### config.mk
export PLATFORM = asap7
export DESIGN_NAME = alu_sequencer
export DESIGN_NICKNAME = d
export VERILOG_FILES = /design/src/rtl/alu_sequencer_pkg.sv /design/src/rtl/alu_sequencer_rom.sv /design/src/rtl/alu_sequencer.sv
export SDC_FILE = /design/constraint.sdc
export NUM_CORES = 1
export LEC_CHECK = 0
export ABC_AREA = 1
export BUFFER_PORTS_ARGS = -buffer_cell BUFx4_ASAP7_75t_R
export CAP_MARGIN = 10
export CELL_PAD_IN_SITES_DETAIL_PLACEMENT = 0
export CELL_PAD_IN_SITES_GLOBAL_PLACEMENT = 1
export CORE_MARGIN = 1
export CORE_UTILIZATION = 35
export CORNER = TC
export CTS_CLUSTER_SIZE = 8
export DETAILED_ROUTE_END_ITERATION = 8
export HOLD_SLACK_MARGIN = 12.0
export PLACE_DENSITY = 0.68
export RECOVER_POWER = 100
export SYNTH_ARGS = -nofsm -noshare
export SYNTH_HDL_FRONTEND = slang
export SYNTH_HIERARCHICAL = 1
export SYNTH_MINIMUM_KEEP_SIZE = 0
export SYNTH_SLANG_ARGS = --single-unit
### constraint.sdc
# times in ps, capacitances in fF
create_clock -name i_clock -period 430 [get_ports i_clock]
set_input_delay 21.5 -clock i_clock [delete_from_list [all_inputs] [get_ports i_clock]]
set_output_delay 21.5 -clock i_clock [all_outputs]
set_load 5 [all_outputs]
### src/rtl/alu_sequencer_pkg.sv
`default_nettype none
// ============================================================================
// Module      : alu_sequencer_pkg
// Description : ALU op codes, sequencer function codes, FSM states and
//               micro-step table types. Macro ALU_SEQUENCER_SLT_EN adds SLT.
// Revision    : 1.0 - initial release
// ============================================================================
package alu_sequencer_pkg;

    typedef enum logic [3:0] {
        ALU_OP_A    = 4'd0,
        ALU_OP_ADD  = 4'd1,
        ALU_OP_AND  = 4'd2,
        ALU_OP_OR   = 4'd3,
        ALU_OP_XOR  = 4'd4,
        ALU_OP_NOTA = 4'd5,
        ALU_OP_INC  = 4'd6,
        ALU_OP_SHL  = 4'd7,
        ALU_OP_SHR  = 4'd8,
        ALU_OP_GT   = 4'd9,
        ALU_OP_EQ   = 4'd10
    } alu_op_e;

    typedef enum logic [3:0] {
        FUNC_ADD  = 4'd0,
        FUNC_SUB  = 4'd1,
        FUNC_AND  = 4'd2,
        FUNC_OR   = 4'd3,
        FUNC_XOR  = 4'd4,
        FUNC_SLL  = 4'd5,
        FUNC_SRL  = 4'd6,
        FUNC_SLTU = 4'd7,
        FUNC_SLT  = 4'd8,
        FUNC_EQ   = 4'd9
    } func_e;

    typedef enum logic [1:0] {
        ST_IDLE = 2'd0,
        ST_EXEC = 2'd1,
        ST_DONE = 2'd2
    } state_e;

    typedef enum logic [2:0] {
        SRC_ZERO    = 3'd0,
        SRC_A       = 3'd1,
        SRC_B       = 3'd2,
        SRC_T       = 3'd3,
        SRC_SHMASK  = 3'd4,
        SRC_ONE     = 3'd5
`ifdef ALU_SEQUENCER_SLT_EN
        ,SRC_SIGN   = 3'd6
`endif
    } src_e;

`ifdef ALU_SEQUENCER_SLT_EN
    typedef enum logic [1:0] {
        DST_T = 2'd0,
        DST_A = 2'd1,
        DST_B = 2'd2
    } dst_e;
`endif

    typedef struct packed {
        alu_op_e op;
        src_e    src0;
        src_e    src1;
`ifdef ALU_SEQUENCER_SLT_EN
        dst_e    dst;
`endif
        logic    last;
    } step_t;

    localparam int c_step_w = 2;

    function automatic logic func_legal(input logic [3:0] f);
`ifdef ALU_SEQUENCER_SLT_EN
        return (f <= FUNC_EQ);
`else
        return (f <= FUNC_EQ) && (f != FUNC_SLT);
`endif
    endfunction

endpackage
`default_nettype wire

### src/rtl/alu_sequencer_rom.sv
`default_nettype none
// ============================================================================
// Module      : alu_sequencer_rom
// Description : Combinational step table: (func, step) -> op, sources, last.
//               SLT entries exist only with ALU_SEQUENCER_SLT_EN.
// Revision    : 1.0 - initial release
// ============================================================================
module alu_sequencer_rom
    import alu_sequencer_pkg::*;
(
    input  logic [3:0]          i_func,
    input  logic [c_step_w-1:0] i_step,
    output step_t               o_entry
);
    function automatic step_t ent(input alu_op_e op, input src_e s0,
                                  input src_e s1, input logic last);
        step_t e;
        e.op   = op;
        e.src0 = s0;
        e.src1 = s1;
`ifdef ALU_SEQUENCER_SLT_EN
        e.dst  = DST_T;
`endif
        e.last = last;
        return e;
    endfunction

    always_comb begin
        o_entry = ent(ALU_OP_A, SRC_ZERO, SRC_ZERO, 1'b1);
        case (i_func)
            FUNC_ADD: o_entry = ent(ALU_OP_ADD, SRC_A, SRC_B, 1'b1);
            FUNC_AND: o_entry = ent(ALU_OP_AND, SRC_A, SRC_B, 1'b1);
            FUNC_OR:  o_entry = ent(ALU_OP_OR,  SRC_A, SRC_B, 1'b1);
            FUNC_XOR: o_entry = ent(ALU_OP_XOR, SRC_A, SRC_B, 1'b1);
            FUNC_SUB: begin
                if (i_step == '0)
                    o_entry = ent(ALU_OP_NOTA, SRC_B, SRC_ZERO, 1'b0);
                else if (i_step == c_step_w'(1))
                    o_entry = ent(ALU_OP_INC, SRC_T, SRC_ZERO, 1'b0);
                else
                    o_entry = ent(ALU_OP_ADD, SRC_A, SRC_T, 1'b1);
            end
            FUNC_SLL: begin
                if (i_step == '0)
                    o_entry = ent(ALU_OP_AND, SRC_B, SRC_SHMASK, 1'b0);
                else
                    o_entry = ent(ALU_OP_SHL, SRC_T, SRC_A, 1'b1);
            end
            FUNC_SRL: begin
                if (i_step == '0)
                    o_entry = ent(ALU_OP_AND, SRC_B, SRC_SHMASK, 1'b0);
                else
                    o_entry = ent(ALU_OP_SHR, SRC_T, SRC_A, 1'b1);
            end
            FUNC_SLTU: begin
                if (i_step == '0)
                    o_entry = ent(ALU_OP_GT, SRC_B, SRC_A, 1'b0);
                else
                    o_entry = ent(ALU_OP_AND, SRC_T, SRC_ONE, 1'b1);
            end
            FUNC_EQ: begin
                if (i_step == '0)
                    o_entry = ent(ALU_OP_EQ, SRC_A, SRC_B, 1'b0);
                else
                    o_entry = ent(ALU_OP_AND, SRC_T, SRC_ONE, 1'b1);
            end
`ifdef ALU_SEQUENCER_SLT_EN
            // Flipping the sign bits turns the signed compare into an unsigned one.
            FUNC_SLT: begin
                if (i_step == '0) begin
                    o_entry     = ent(ALU_OP_XOR, SRC_A, SRC_SIGN, 1'b0);
                    o_entry.dst = DST_A;
                end else if (i_step == c_step_w'(1)) begin
                    o_entry     = ent(ALU_OP_XOR, SRC_B, SRC_SIGN, 1'b0);
                    o_entry.dst = DST_B;
                end else if (i_step == c_step_w'(2)) begin
                    o_entry = ent(ALU_OP_GT, SRC_B, SRC_A, 1'b0);
                end else begin
                    o_entry = ent(ALU_OP_AND, SRC_T, SRC_ONE, 1'b1);
                end
            end
`endif
            default: ;
        endcase
    end

endmodule
`default_nettype wire

### src/rtl/alu_sequencer.sv
`default_nettype none
// ============================================================================
// Module      : alu_sequencer
// Description : Multi-cycle function sequencer driving an external ALU one
//               micro-step per cycle. Macro ALU_SEQUENCER_SLT_EN enables SLT.
// Revision    : 1.0 - initial release
// ============================================================================
module alu_sequencer
    import alu_sequencer_pkg::*;
#(
    parameter int DATA_WIDTH = 32
)
(
    input  logic                  i_clock,
    input  logic                  i_reset,
    input  logic                  i_valid,
    output logic                  o_ready,
    input  logic [3:0]            i_func,
    input  logic [DATA_WIDTH-1:0] i_a,
    input  logic [DATA_WIDTH-1:0] i_b,
    output logic                  o_valid,
    input  logic                  i_ready,
    output logic [DATA_WIDTH-1:0] o_result,
    output logic                  o_error,
    output logic [DATA_WIDTH-1:0] o_alu_data0,
    output logic [DATA_WIDTH-1:0] o_alu_data1,
    output logic [3:0]            o_alu_op,
    input  logic [DATA_WIDTH-1:0] i_alu_data
);
    localparam logic [DATA_WIDTH-1:0] c_shift_mask = DATA_WIDTH'(DATA_WIDTH - 1);
`ifdef ALU_SEQUENCER_SLT_EN
    localparam logic [DATA_WIDTH-1:0] c_sign_mask = {1'b1, {(DATA_WIDTH-1){1'b0}}};
`endif

    state_e                state_q, state_d;
    logic [3:0]            func_q, func_d;
    logic [DATA_WIDTH-1:0] a_q, a_d;
    logic [DATA_WIDTH-1:0] b_q, b_d;
    logic [DATA_WIDTH-1:0] t_q, t_d;
    logic [DATA_WIDTH-1:0] result_q, result_d;
    logic                  error_q, error_d;
    logic [c_step_w-1:0]   step_q, step_d;
    step_t                 w_rom_entry;

    alu_sequencer_rom u_rom (
        .i_func  (func_q),
        .i_step  (step_q),
        .o_entry (w_rom_entry)
    );

    function automatic logic [DATA_WIDTH-1:0] pick(input src_e s,
                                                   input logic [DATA_WIDTH-1:0] a,
                                                   input logic [DATA_WIDTH-1:0] b,
                                                   input logic [DATA_WIDTH-1:0] t);
        logic [DATA_WIDTH-1:0] v;
        v = '0;
        case (s)
            SRC_A:      v = a;
            SRC_B:      v = b;
            SRC_T:      v = t;
            SRC_SHMASK: v = c_shift_mask;
            SRC_ONE:    v = DATA_WIDTH'(1);
`ifdef ALU_SEQUENCER_SLT_EN
            SRC_SIGN:   v = c_sign_mask;
`endif
            default:    v = '0;
        endcase
        return v;
    endfunction

    assign o_ready  = (state_q == ST_IDLE);
    assign o_valid  = (state_q == ST_DONE);
    assign o_result = result_q;
    assign o_error  = error_q;

    // ALU operands come only from registers, so each step is a clean one-cycle path.
    always_comb begin
        o_alu_op    = ALU_OP_A;
        o_alu_data0 = '0;
        o_alu_data1 = '0;
        if (state_q == ST_EXEC) begin
            o_alu_op    = w_rom_entry.op;
            o_alu_data0 = pick(w_rom_entry.src0, a_q, b_q, t_q);
            o_alu_data1 = pick(w_rom_entry.src1, a_q, b_q, t_q);
        end
    end

    always_comb begin
        state_d  = state_q;
        func_d   = func_q;
        a_d      = a_q;
        b_d      = b_q;
        t_d      = t_q;
        step_d   = step_q;
        result_d = result_q;
        error_d  = error_q;
        case (state_q)
            ST_IDLE: begin
                if (i_valid) begin
                    func_d = i_func;
                    a_d    = i_a;
                    b_d    = i_b;
                    step_d = '0;
                    if (func_legal(i_func)) begin
                        state_d = ST_EXEC;
                    end else begin
                        state_d  = ST_DONE;
                        error_d  = 1'b1;
                        result_d = '0;
                    end
                end
            end
            ST_EXEC: begin
`ifdef ALU_SEQUENCER_SLT_EN
                case (w_rom_entry.dst)
                    DST_A:   a_d = i_alu_data;
                    DST_B:   b_d = i_alu_data;
                    default: t_d = i_alu_data;
                endcase
`else
                t_d = i_alu_data;
`endif
                step_d = step_q + 1'b1;
                if (w_rom_entry.last) begin
                    state_d  = ST_DONE;
                    result_d = i_alu_data;
                    error_d  = 1'b0;
                end
            end
            ST_DONE: begin
                if (i_ready)
                    state_d = ST_IDLE;
            end
            default: state_d = ST_IDLE;
        endcase
    end

    always_ff @(posedge i_clock) begin
        if (i_reset) begin
            state_q  <= ST_IDLE;
            func_q   <= '0;
            a_q      <= '0;
            b_q      <= '0;
            t_q      <= '0;
            step_q   <= '0;
            result_q <= '0;
            error_q  <= 1'b0;
        end else begin
            state_q  <= state_d;
            func_q   <= func_d;
            a_q      <= a_d;
            b_q      <= b_d;
            t_q      <= t_d;
            step_q   <= step_d;
            result_q <= result_d;
            error_q  <= error_d;
        end
    end

endmodule
`default_nettype wire

Yosys cells after proc, flatten, opt, wreduce, memory -nomap -nowiden
Cells that the tools add are included.
Word-level totals
  register bits after elaboration: 137
  latch bits: 0
  memory bits (writable): 0
  bits in read-only memories: 0
  input bits: 104
  output and inout bits: 103
  logic and storage cells: 72
  memories: 0
Cells by class
  add/sub/neg operators: 1
  multipliers: 0
  div/mod/pow operators: 0
  $lt $le $gt $ge: 1
  equal/unequal tests: 26
  shift-type cells: 0
  muxes and demuxes: 27
  bitwise logic cells: 0
  reductions and logical operators: 9
Operators with widths (number)
  $pmux W32 S5: 2
  $mux W32: 5
  $pmux W11 S9: 1
  $pmux W32 S2: 1
  $mux W11: 4
  $mux W10: 2
  $eq A4 B3 Y1 const B: 4
  $eq A3 B2 Y1 const B: 4
  $eq A3 B3 Y1 const B: 4
  $mux W2: 5
  $eq A4 B2 Y1 const B: 2
  $eq A3 B1 Y1 const B: 2
  $pmux W2 S3: 1
  $eq A2 B1 Y1 const B: 2
  $eq A4 B1 Y1 const B: 1
  $eq A4 B4 Y1 const B: 1
  $le A4 B4 Y1 const B: 1
  $logic_not A2 Y1: 2
  $logic_not A4 Y1: 1
  $mux W4: 1
  $ne A2 B1 Y1 const B: 2
  $ne A2 B2 Y1 const B: 2
  $ne A4 B4 Y1 const B: 1
  $pmux W2 S2: 1
  other kinds (9): 12

Longest topological paths before layout
Gate-level depths: netlist of run 1.
  depth in word-level cells: 7
  gate-level depth with buffers: 14
  gate-level depth less buffers: 12

Hierarchy
Netlist of run 1, hierarchy kept.
Modules (own cells, without submodules)
  alu_sequencer: times used 1, cells each 994, area each 118.171 µm², seq. area each 39.949 µm²
  alu_sequencer_rom: times used 1, cells each 70, area each 7.275 µm², seq. area each 0.000 µm²

Worst setup path after synthesis of run 1
OpenSTA, ideal clock, no wires.
  kind: register -> output
  start: reg func_q[3]
  end: out o_alu_data1[12]
  arrival: 336.2 ps
  required time: 408.5 ps
  setup slack: 72.3 ps
  stages on the path, launching flop included: 12
  buffers on the path: 2
  path through: DFFHQNx1 -> INVx1 -> NOR2x1 -> NAND2x1 -> NAND2x1 -> OR3x1 -> INVx1 -> AND3x1 -> BUFx3 -> BUFx3 -> AOI22x1 -> AOI21x1
RTL lines
  from (decl): RTL line alu_sequencer.sv:36  | logic [3:0] func_q, func_d;
  from (signal assigned): RTL line alu_sequencer.sv:150  | func_q <= func_d;
  to (decl): RTL line alu_sequencer.sv:26  | output logic [DATA_WIDTH-1:0] o_alu_data1,

==> results of run 1 <==
## routing by layer
metal	GRT usage	up-vias	wire, um
M6	0	0	0
M5	0.0283	0	124
M1	-	4250	-
M3	0.188	498	1660
M2	0.234	5828	1540
M4	0.0319	139	270
M7	0	-	0
## state kept, by name, indices dropped and copies added, names as in the netlist
register  flops
o_error       1
b_q          32
t_q          32
step_q        2
o_result     32
func_q        4
state_q       2
a_q          32
## through the flow
stage,TNS [ps],setup WS (ps)
final,-216,-12.0
after global placement,0,42.0
after detailed placement,0,38.3
after global routing,-1280,-26.5
after CTS,-389,-10.7
after floorplan,0,72.3
## final cells by class
type	instances	area, um^2	area share
Multi-Input combinational cell	615	69.3	0.390
Tie cell	1	0.0437	0.000246
Tap cell	138	4.02	0.0227
Clock buffer	23	5.67	0.0320
Clock inverter	8	0.948	0.00534
Timing Repair Buffer	476	47.2	0.266
Inverter	225	10.4	0.0586
Sequential cell	137	39.9	0.225
## kinds of logic after synthesis
kind of cell | count (synthesis)
other cells | 1
compound gates | 322
flops | 137
buf+inv | 311
simple gates | 292
xor+xnor | 1
## worst reg2reg max path, delay by kind of cell, from the launching register on
kind            cells  stage delay (ps)
simple gates        3              167
compound gates      1               35
flops               1               87
buf+inv             1               95
## where the power goes
group	switching (mW)	total, mW	internal, mW
clock network	0.169	0.461	0.292
registers	0.0142	0.440	0.426
logic	0.254	0.429	0.174
## how the worst max path moves through the flow
stage / start / to / slack [ps] / depth (start not counted)
floorplan: func_q[3]$_SDFFE_PP0P_ / o_alu_data1[12] / 72 / 11
global placement: func_q[0]$_SDFFE_PP0P_ / o_alu_data1[23] / 42 / 11
detailed placement: func_q[0]$_SDFFE_PP0P_ / o_alu_data1[23] / 38 / 11
CTS: func_q[1]$_SDFFE_PP0P_ / o_alu_data0[10] / -11 / 11
global route: func_q[3]$_SDFFE_PP0P_ / o_alu_data1[22] / -27 / 10
finish: func_q[3]$_SDFFE_PP0P_ / o_alu_data1[23] / -12 / 10
## timing repair
item | in CTS | in global routing
endpoints found under the setup margin | 64 | 64
setup buffers | 14 | 7
gates cloned | 6 | 3
endpoints found under the hold margin | 137 | 0
gates resized for setup | 198 | 24
pin swaps | 22 | 16
hold buffers | 212 | 0
## cells in the final DEF (no fill, tap or decap), types with 2 or more instances in the layout
cell        n
INVx5       2
OA21x2     41
AO21x1      8
BUFx3      26
BUFx4     144
BUFx24      5
NAND2x2    13
AOI21x1   105
BUFx10     17
INVx2      16
AND3x4      5
OR3x1       3
OA211x2    64
INVx4       2
AND3x1     41
AOI211x1    2
OR3x2       2
INVx1     200
AOI22x1    66
BUFx6f     81
NAND3x1    34
NOR3x1      3
OAI21x1    36
NAND2x1   123
BUFx2     215
INVx3      10
NOR2x1     52
NOR2x2      5
INVx6       2
DFFHQNx1  137
AND2x2      8
BUFx12f    10
==> impl_metrics.env, run 1 <==
export IMPL_arrival_ps=421
export IMPL_cts_tree="built"
export IMPL_cp_required_ps=409
export IMPL_path_buf_inv=3
export IMPL_synthAdderAreaFrac=0
export IMPL_via_per_inst=6.60
export IMPL_insertion_delay_ps=85
export IMPL_vias=10700
export IMPL_cp_start_kind="flip-flop"
export IMPL_synthesis_nets=1168
export IMPL_synth_cell_type_count=31
export IMPL_rsz0062_at_grt="true"
export IMPL_cp_cell_sequence="INVx2 > NOR2x1 > NAND2x1 > NAND2x1 > OR3x2 > AND3x4 > BUFx10 > AOI22x1 > AOI21x1 > BUFx6f"
export IMPL_r2r_start="state_q[1]$_SDFFE_PP0P_"
export IMPL_hold_start="i_func[3]"
export IMPL_cts_root_buf="BUFx4"
export IMPL_yosysSeqAreaShare=0.318
export IMPL_drive_above_1_share=0.454
export IMPL_drt_iter0_drc=187
export IMPL_initial_core_util=0.356
export IMPL_fmax_mhz=2260
export IMPL_ys_top_cells_by_area="DFFHQNx1, AOI21x1, NAND2x1"
export IMPL_die_w_um=20.9
export IMPL_max_slew_margin=-0.0567
export IMPL_ioPinCount=207
export IMPL_postLayoutCellArea_um2=177
export IMPL_synthFlopType="DFFHQNx1"
export IMPL_synth_xor_xnor_area_share=0.00128
export IMPL_worstHoldPathCells=5
export IMPL_netlist_instances=1064
export IMPL_setup_viol=59
export IMPL_area_growth_pct=41.5
export IMPL_firstDrtPassIters=4
export IMPL_outcome="finished with violations"
export IMPL_crit_type="flip-flop to primary output"
export IMPL_fin_skew_ps=4.93
export IMPL_critical_path_top_delay_family="simple AND/OR/NAND/NOR gates"
export IMPL_reg2regPathDepth=5
export IMPL_cp_slowest_cell="DFFHQNx1"
export IMPL_whs_endpoint="func_q[3]$_SDFFE_PP0P_"
export IMPL_cts_inserted_buffers=17
export IMPL_failed_checks="slew limit, setup timing"
export IMPL_pwr_density_cell_nw_per_um2=7490
export IMPL_ys_warn_count=33
export IMPL_row_count=69
export IMPL_grtUsageTotal=0.0985
export IMPL_period_needed_ps=442
export IMPL_htreeDepth=4
export IMPL_crit_path_frequent_cell="NAND2x1"
export IMPL_slew_viol_final=51
export IMPL_clock_sinks=137
export IMPL_dieArea_um2=438
export IMPL_path_max_fanout=14
export IMPL_cts_buffer_depth=2
export IMPL_synth_comb_area_leader="compound AO/OA/AOI/OAI gates"
export IMPL_yosysTopAreaCellShare=0.318
export IMPL_synth_compound_area_frac=0.309
export IMPL_dp_cells=1350
export IMPL_synth_seq_cells=137
export IMPL_drc_errors=0
export IMPL_finalWeightedCongestion=0.561
export IMPL_ys_async_sr_fraction=0
export IMPL_hp_class="primary input to flip-flop"
export IMPL_n_antenna_cell=0
export IMPL_fp_coreArea_um2=352
export IMPL_grt_max_degree=75
export IMPL_hold_viol_final=0
export IMPL_timing_hold_ws_ps=17.9
export IMPL_fillerInstances=1929
export IMPL_yosys_top_cells_count="INVx1, DFFHQNx1, NAND2x1, AOI21x1, AOI22x1"
export IMPL_grt_pass1_vias=10100
export IMPL_drt_wirelength_per_cell_um=2.22
export IMPL_ant_nets=0
export IMPL_yosys_area_top_type="DFFHQNx1"
export IMPL_max_cap_violations=0
export IMPL_critical_path_max_stage_delay_ps=52
export IMPL_setup_ws_ps=-12.0
export IMPL_placedInstanceArea_um2=147
export IMPL_synth_simple_area_share=0.234
export IMPL_p_total_mw=1.33
export IMPL_worstMarginPinSlew_ps=338
export IMPL_r2r_end="b_q[29]$_SDFFE_PP0P_"
export IMPL_reg2reg_slack_ps=30
export IMPL_die_y_um=20.9
export IMPL_leakagePower_nw=186
export IMPL_end_kind="primary output"
export IMPL_nNetsFinal=1577
export IMPL_syn_cell_area_um2=125
export IMPL_clkTransAtPathRegs_ps=15
export IMPL_grt_overflow_total=0
export IMPL_postLayoutCoreUtil=0.504
export IMPL_place_hpwl_mm=2.47
export IMPL_syn_avg_cell_area_um2=0.118
export IMPL_ir_drop_mv=2.95
export IMPL_wl_mm=3.60
export IMPL_fin_cells=1623
export IMPL_grt_pass1_wl_mm=5.37
export IMPL_numPortBuffers=206
export IMPL_yosysMostFrequentCell="INVx1"
export IMPL_period_share=1.03
No activity file was read; power rests on OpenSTA's default activity.
==> run 2: changes to the inputs <==
Settings changed: REMOVE_ABC_BUFFERS set to 1.
==> run 2 against run 1 <==
  * The flow finishes with violations (setup timing)
  * First-iteration DRC count is 18% lower
  * Worst hold slack worse by 1.2 ps
  * Worst setup slack better by 3.4 ps
  * Sequential power hardly changed
  * Clock power is 8.5% lower
  * Final cell count is 0.55% lower
  * Critical endpoint is now o_alu_data0[27]
==> impl_metrics.env, run 2 (same netlist as run 1, synthesis figures left out) <==
export IMPL_finalSetupTns_ps=-198
export IMPL_wl_m2_mm=1.52
export IMPL_p_seq_frac=0.337
export IMPL_dp_cells=1355
export IMPL_die_w_um=20.9
export IMPL_clkTransAtPathRegs_ps=17
export IMPL_die_y_um=20.9
export IMPL_p_total_mw=1.30
export IMPL_cp_start_kind="flip-flop"
export IMPL_clock_sinks=137
export IMPL_regArea_um2=40.0
export IMPL_reg2reg_slack_ps=44
export IMPL_p_comb_frac=0.339
export IMPL_max_slew_margin=0.200
export IMPL_critical_path_top_delay_family="simple AND/OR/NAND/NOR gates"
export IMPL_max_cap_violations=0
export IMPL_r2r_start="state_q[1]$_SDFFE_PP0P_"
export IMPL_row_count=69
export IMPL_period_needed_ps=439
export IMPL_slew_viol_final=0
export IMPL_firstDrtPassIters=3
export IMPL_cp_required_ps=409
export IMPL_failed_checks="setup timing"
export IMPL_cp_cell_sequence="INVx3 > XNOR2x2 > NOR2x1 > NOR2x1 > NAND2x1 > AND3x2 > BUFx6f > AOI22x1 > AOI21x1 > BUFx4f"
export IMPL_path_buf_inv=3
export IMPL_drive_above_1_share=0.452
export IMPL_grt_pass1_wl_mm=5.38
export IMPL_hp_class="primary input to flip-flop"
export IMPL_fillerInstances=1911
export IMPL_dieArea_um2=438
export IMPL_grt_max_degree=58
export IMPL_pwr_density_cell_nw_per_um2=7390
export IMPL_hold_viol_final=0
export IMPL_nNetsFinal=1567
export IMPL_wl_m4_um=274
export IMPL_path_max_fanout=14
export IMPL_critical_path_max_stage_delay_ps=57
export IMPL_n_antenna_cell=0
export IMPL_worstHoldPathCells=5
export IMPL_multi_input_area_um2=69.3
export IMPL_fmax_mhz=2280
export IMPL_setup_viol=55
export IMPL_ant_nets=0
export IMPL_arrival_ps=417
export IMPL_drc_errors=0
export IMPL_final_cell_mix="BUFx2, INVx1, BUFx4, DFFHQNx1, NAND2x1"
export IMPL_intPower_uw=857
export IMPL_vias=10800
export IMPL_period_share=1.02
export IMPL_wl_m3_mm=1.66
export IMPL_r2r_end="a_q[2]$_SDFFE_PP0P_"
export IMPL_ioPinCount=207
export IMPL_clkPwrFrac=0.323
export IMPL_leakagePower_nw=184
export IMPL_cts_root_buf="BUFx4"
export IMPL_hold_start="i_a[4]"
export IMPL_area_growth_pct=40.7
export IMPL_fp_coreArea_um2=352
export IMPL_crit_type="flip-flop to primary output"
export IMPL_cts_tree="built"
export IMPL_ir_drop_mv=2.81
export IMPL_initial_core_util=0.356
export IMPL_grtUsageTotal=0.0981
export IMPL_final_common_cell="BUFx2"
export IMPL_drt_iter0_drc=153
export IMPL_drt_wirelength_per_cell_um=2.20
export IMPL_fin_skew_ps=5.01
export IMPL_insertion_delay_ps=85
export IMPL_whs_endpoint="a_q[4]$_SDFFE_PP0P_"
export IMPL_reg2regPathDepth=6
export IMPL_grt_pass1_vias=10100
export IMPL_finalWeightedCongestion=0.554
export IMPL_htreeDepth=4
export IMPL_timing_hold_ws_ps=16.7
export IMPL_startpoint="func_q[1]$_SDFFE_PP0P_"
export IMPL_switchingPower_uw=447
export IMPL_outcome="finished with violations"
export IMPL_place_ws_ps=31.3
export IMPL_crit_path_frequent_cell="NOR2x1"
export IMPL_numPortBuffers=206
export IMPL_cp_slowest_cell="DFFHQNx1"
export IMPL_fin_cells=1614
export IMPL_p_sw_frac=0.343
export IMPL_place_hpwl_mm=2.34
export IMPL_wl_mm=3.55
export IMPL_cts_inserted_buffers=17
export IMPL_end_kind="primary output"
export IMPL_grt_overflow_total=0
export IMPL_setup_ws_ps=-8.65
export IMPL_cts_buffer_depth=2
export IMPL_worstMarginPinSlew_ps=256
export IMPL_rsz0062_at_grt="true"
export IMPL_via_per_inst=6.67
run 2: repair_timing:
action,CTS,global route
endpoints found under the setup margin,64,64
gates resized for setup,201,18
setup buffers,9,8
hold buffers,200,3
endpoints found under the hold margin,136,3
gates cloned,5,2
pin swaps,33,17
run 2: worst max-delay path by stage:
stage	endpoint	cells past startpoint
floorplan	o_alu_data0[0]	4
global placement	o_alu_data1[5]	11
detailed placement	o_alu_data1[11]	11
CTS	o_alu_data0[0]	11
global route	o_alu_data0[5]	10
finish	o_alu_data0[27]	10
run 2: stage by stage:
| step | utilization | instance area, um^2 |
|---|---|---|
| 2_1_floorplan | - | 118 |
| 3_3_place_gp | 0.418 | 147 |
| 3_5_place_dp | 0.418 | 147 |
| 4_1_cts | 0.496 | 175 |
| 5_1_grt | 0.501 | 176 |
| 6_report | 0.501 | 176 |
run 2: area by class of cell:
| cell class | count | area share |
|---|---|---|
| multi-input combinational | 615 | 0.393 |
| timing repair buffer | 466 | 0.266 |
| sequential | 137 | 0.226 |
| inverter | 225 | 0.0587 |
| clock buffer | 23 | 0.0277 |
| tap | 138 | 0.0228 |
| clock inverter | 9 | 0.00496 |
| tie | 1 | 0.000248 |
run 2: power groups by stage:
stage          combinational, mW  clock (mW)  sequential [mW]
6_report                   0.442       0.422            0.440
2_1_floorplan              0.268           0            0.452
3_3_place_gp               0.365           0            0.452
4_1_cts                    0.432       0.427            0.440
3_5_place_dp               0.365           0            0.452
5_1_grt                    0.462       0.439            0.441
run 2: metal layers:
| layer | track usage | part of all wire | vias up |
|---|---|---|---|
| M7 | 0 | 0 | - |
| M6 | 0 | 0 | 0 |
| M5 | 0.0203 | 0.029 | 0 |
| M4 | 0.0307 | 0.077 | 109 |
| M3 | 0.193 | 0.47 | 524 |
| M2 | 0.234 | 0.43 | 5902 |
| M1 | - | - | 4231 |
run 2: worst reg2reg max path, stage by stage (launching register included):
cell	delay [ps]
DFFHQNx2	94
NAND2x1	47
NOR2x1	109
BUFx6f	66
NOR2x1	20
AO21x1	17
AND2x2	19
==> run 3: changes to the inputs <==
Settings changed: ABC_AREA 1 to 0.
==> run 3 against run 2 <==
  * The run still ends with setup timing unresolved
  * Utilization increased by 4.0 points
  * Clock-buffer cell count increased by 4
  * Die area decreased by 7.0%
  * Via count increased by 5.6%
  * Critical path type unchanged
==> impl_metrics.env, run 3 <==
export IMPL_outcome="finished with violations"
export IMPL_failed_checks="setup timing"
export IMPL_netlist_instances=962
export IMPL_cts_buffer_depth=2
export IMPL_clock_sinks=137
export IMPL_final_common_cell="BUFx2"
export IMPL_cp_required_ps=409
export IMPL_synth_cell_type_count=31
export IMPL_end_kind="primary output"
export IMPL_drt_iter0_drc=216
export IMPL_syn_cell_area_um2=116
export IMPL_cp_start_kind="flip-flop"
export IMPL_hp_class="primary input to flip-flop"
export IMPL_pwr_density_cell_nw_per_um2=7750
export IMPL_initial_core_util=0.353
export IMPL_dieArea_um2=408
export IMPL_htreeDepth=4
export IMPL_crit_type="flip-flop to primary output"
export IMPL_yosys_top_cells_count="OA211x2, DFFHQNx1, NAND2x1, INVx1, BUFx2"
export IMPL_grt_max_degree=135
export IMPL_fin_skew_ps=5.11
export IMPL_reg2reg_slack_ps=57
export IMPL_drc_errors=0
export IMPL_period_share=1.01
export IMPL_yosysTopAreaCellShare=0.345
export IMPL_worstMarginPinSlew_ps=288
export IMPL_final_cell_mix="BUFx2, OA211x2, BUFx4, DFFHQNx1, NAND2x1"
export IMPL_wl_mm=3.79
export IMPL_yosysSeqAreaShare=0.345
export IMPL_insertion_delay_ps=85
export IMPL_max_cap_violations=0
export IMPL_die_w_um=20.2
export IMPL_fp_coreArea_um2=328
export IMPL_ys_async_sr_fraction=0
export IMPL_arrival_ps=413
export IMPL_slew_viol_final=0
export IMPL_grt_pass1_vias=10400
export IMPL_setup_ws_ps=-4.52
export IMPL_place_hpwl_mm=2.17
export IMPL_ant_nets=0
export IMPL_yosys_area_top_type="DFFHQNx1"
export IMPL_nNetsFinal=1586
export IMPL_placedInstanceArea_um2=136
export IMPL_cts_inserted_buffers=17
export IMPL_path_max_fanout=6
export IMPL_synth_seq_cells=137
export IMPL_period_needed_ps=435
export IMPL_timing_hold_ws_ps=17.0
export IMPL_ys_top_cells_by_area="DFFHQNx1, OA211x2, NAND2x1"
export IMPL_postLayoutCoreUtil=0.541
export IMPL_grt_overflow_total=0
export IMPL_die_y_um=20.2
export IMPL_drt_wirelength_per_cell_um=2.33
export IMPL_yosysMostFrequentCell="OA211x2"
export IMPL_drive_above_1_share=0.654
export IMPL_fmax_mhz=2300
export IMPL_setup_viol=8
export IMPL_leakagePower_nw=203
export IMPL_clkTransAtPathRegs_ps=15
export IMPL_ioPinCount=207
export IMPL_ys_warn_count=33
export IMPL_via_per_inst=6.98
export IMPL_area_growth_pct=53.4
export IMPL_rsz0062_at_grt="true"
export IMPL_grtUsageTotal=0.111
export IMPL_postLayoutCellArea_um2=178
export IMPL_hold_viol_final=0
export IMPL_cts_root_buf="BUFx4"
export IMPL_max_slew_margin=0.0988
export IMPL_synthFlopType="DFFHQNx1"
export IMPL_cts_tree="built"
export IMPL_ir_drop_mv=2.77
export IMPL_syn_avg_cell_area_um2=0.120
export IMPL_grt_pass1_wl_mm=5.62
export IMPL_finalWeightedCongestion=0.540
export IMPL_n_antenna_cell=0
export IMPL_numPortBuffers=206
export IMPL_firstDrtPassIters=4
export IMPL_row_count=67
export IMPL_vias=11400
## run 3: path summary, 6_finish.rpt
check                                 from                         to  depth (start not counted)
hold reg to reg   o_result[0]$_SDFFE_PP0P_   o_result[0]$_SDFFE_PP0P_                          3
hold / removal                   i_func[3]     func_q[3]$_SDFFE_PP0P_                          6
setup reg to reg    func_q[0]$_SDFFE_PP0P_  o_result[16]$_SDFFE_PP0P_                         11
setup / recovery    func_q[0]$_SDFFE_PP0P_             o_alu_data1[2]                         10
## run 3: per-stage QoR
step | total power [mW] | std cells | TNS, ps | setup WS (ps)
2_1_floorplan | 0.711 | 868 | -9232 | -174
3_3_place_gp | 0.798 | 1236 | 0 | 37.9
3_5_place_dp | 0.797 | 1236 | 0 | 36.3
4_1_cts | 1.35 | 1580 | -53.6 | -4.49
5_1_grt | 1.41 | 1629 | -600 | -17.9
6_report | 1.38 | 1629 | -22.3 | -4.52
## run 3: layout make-up
class,count,area (um^2)
tie cells,1,0.0437
well taps,134,3.91
flip-flops and latches,137,39.9
multi-input cells,647,65.9
clock inverters,5,0.408
fillers,1775,151
repair buffers,595,57.6
clock buffers,27,5.80
inverters,83,3.97
## run 3: cells by family (layout without fill, tap and decap cells)
family,Yosys count,count (layout),share of synthesized area
compound gates,330,330,0.308
simple gates,315,315,0.245
buf+inv,177,710,0.0991
flops,137,137,0.345
fa+ha+maj,1,1,0.00113
other cells,1,1,0.000378
xor+xnor,1,1,0.00138
## run 3: timing repair
action / in CTS / in global routing
endpoints found under the setup margin: 64 / 64
gates resized for setup: 120 / 92
pin swaps: 10 / 21
hold buffers: 265 / 42
setup buffers: 34 / 5
endpoints found under the hold margin: 136 / 24
gates cloned: 13 / 3
## run 3: power by group
part           leakage (nW)  switching, mW  internal (mW)
clock network          9.21          0.164          0.286
logic                   164          0.216          0.257
registers              30.7         0.0286          0.424
total                   203          0.409          0.967
## run 3: critical path, stage by stage (launching register included)
cell	delay, ps
DFFHQNx1	58
INVx3	17
OR2x2	27
OA21x2	17
OA211x2	47
BUFx6f	26
BUFx12f	18
OR3x1	34
OA211x2	42
NOR2x1	14
BUFx6f	24
## run 3: routing by layer
metal | global-route usage | vias up | wire (um)
M7 | 0 | - | 0
M6 | 0 | 0 | 0
M5 | 0.0241 | 0 | 102
M4 | 0.0380 | 129 | 391
M3 | 0.220 | 705 | 1800
M2 | 0.256 | 6159 | 1490
M1 | - | 4376 | -
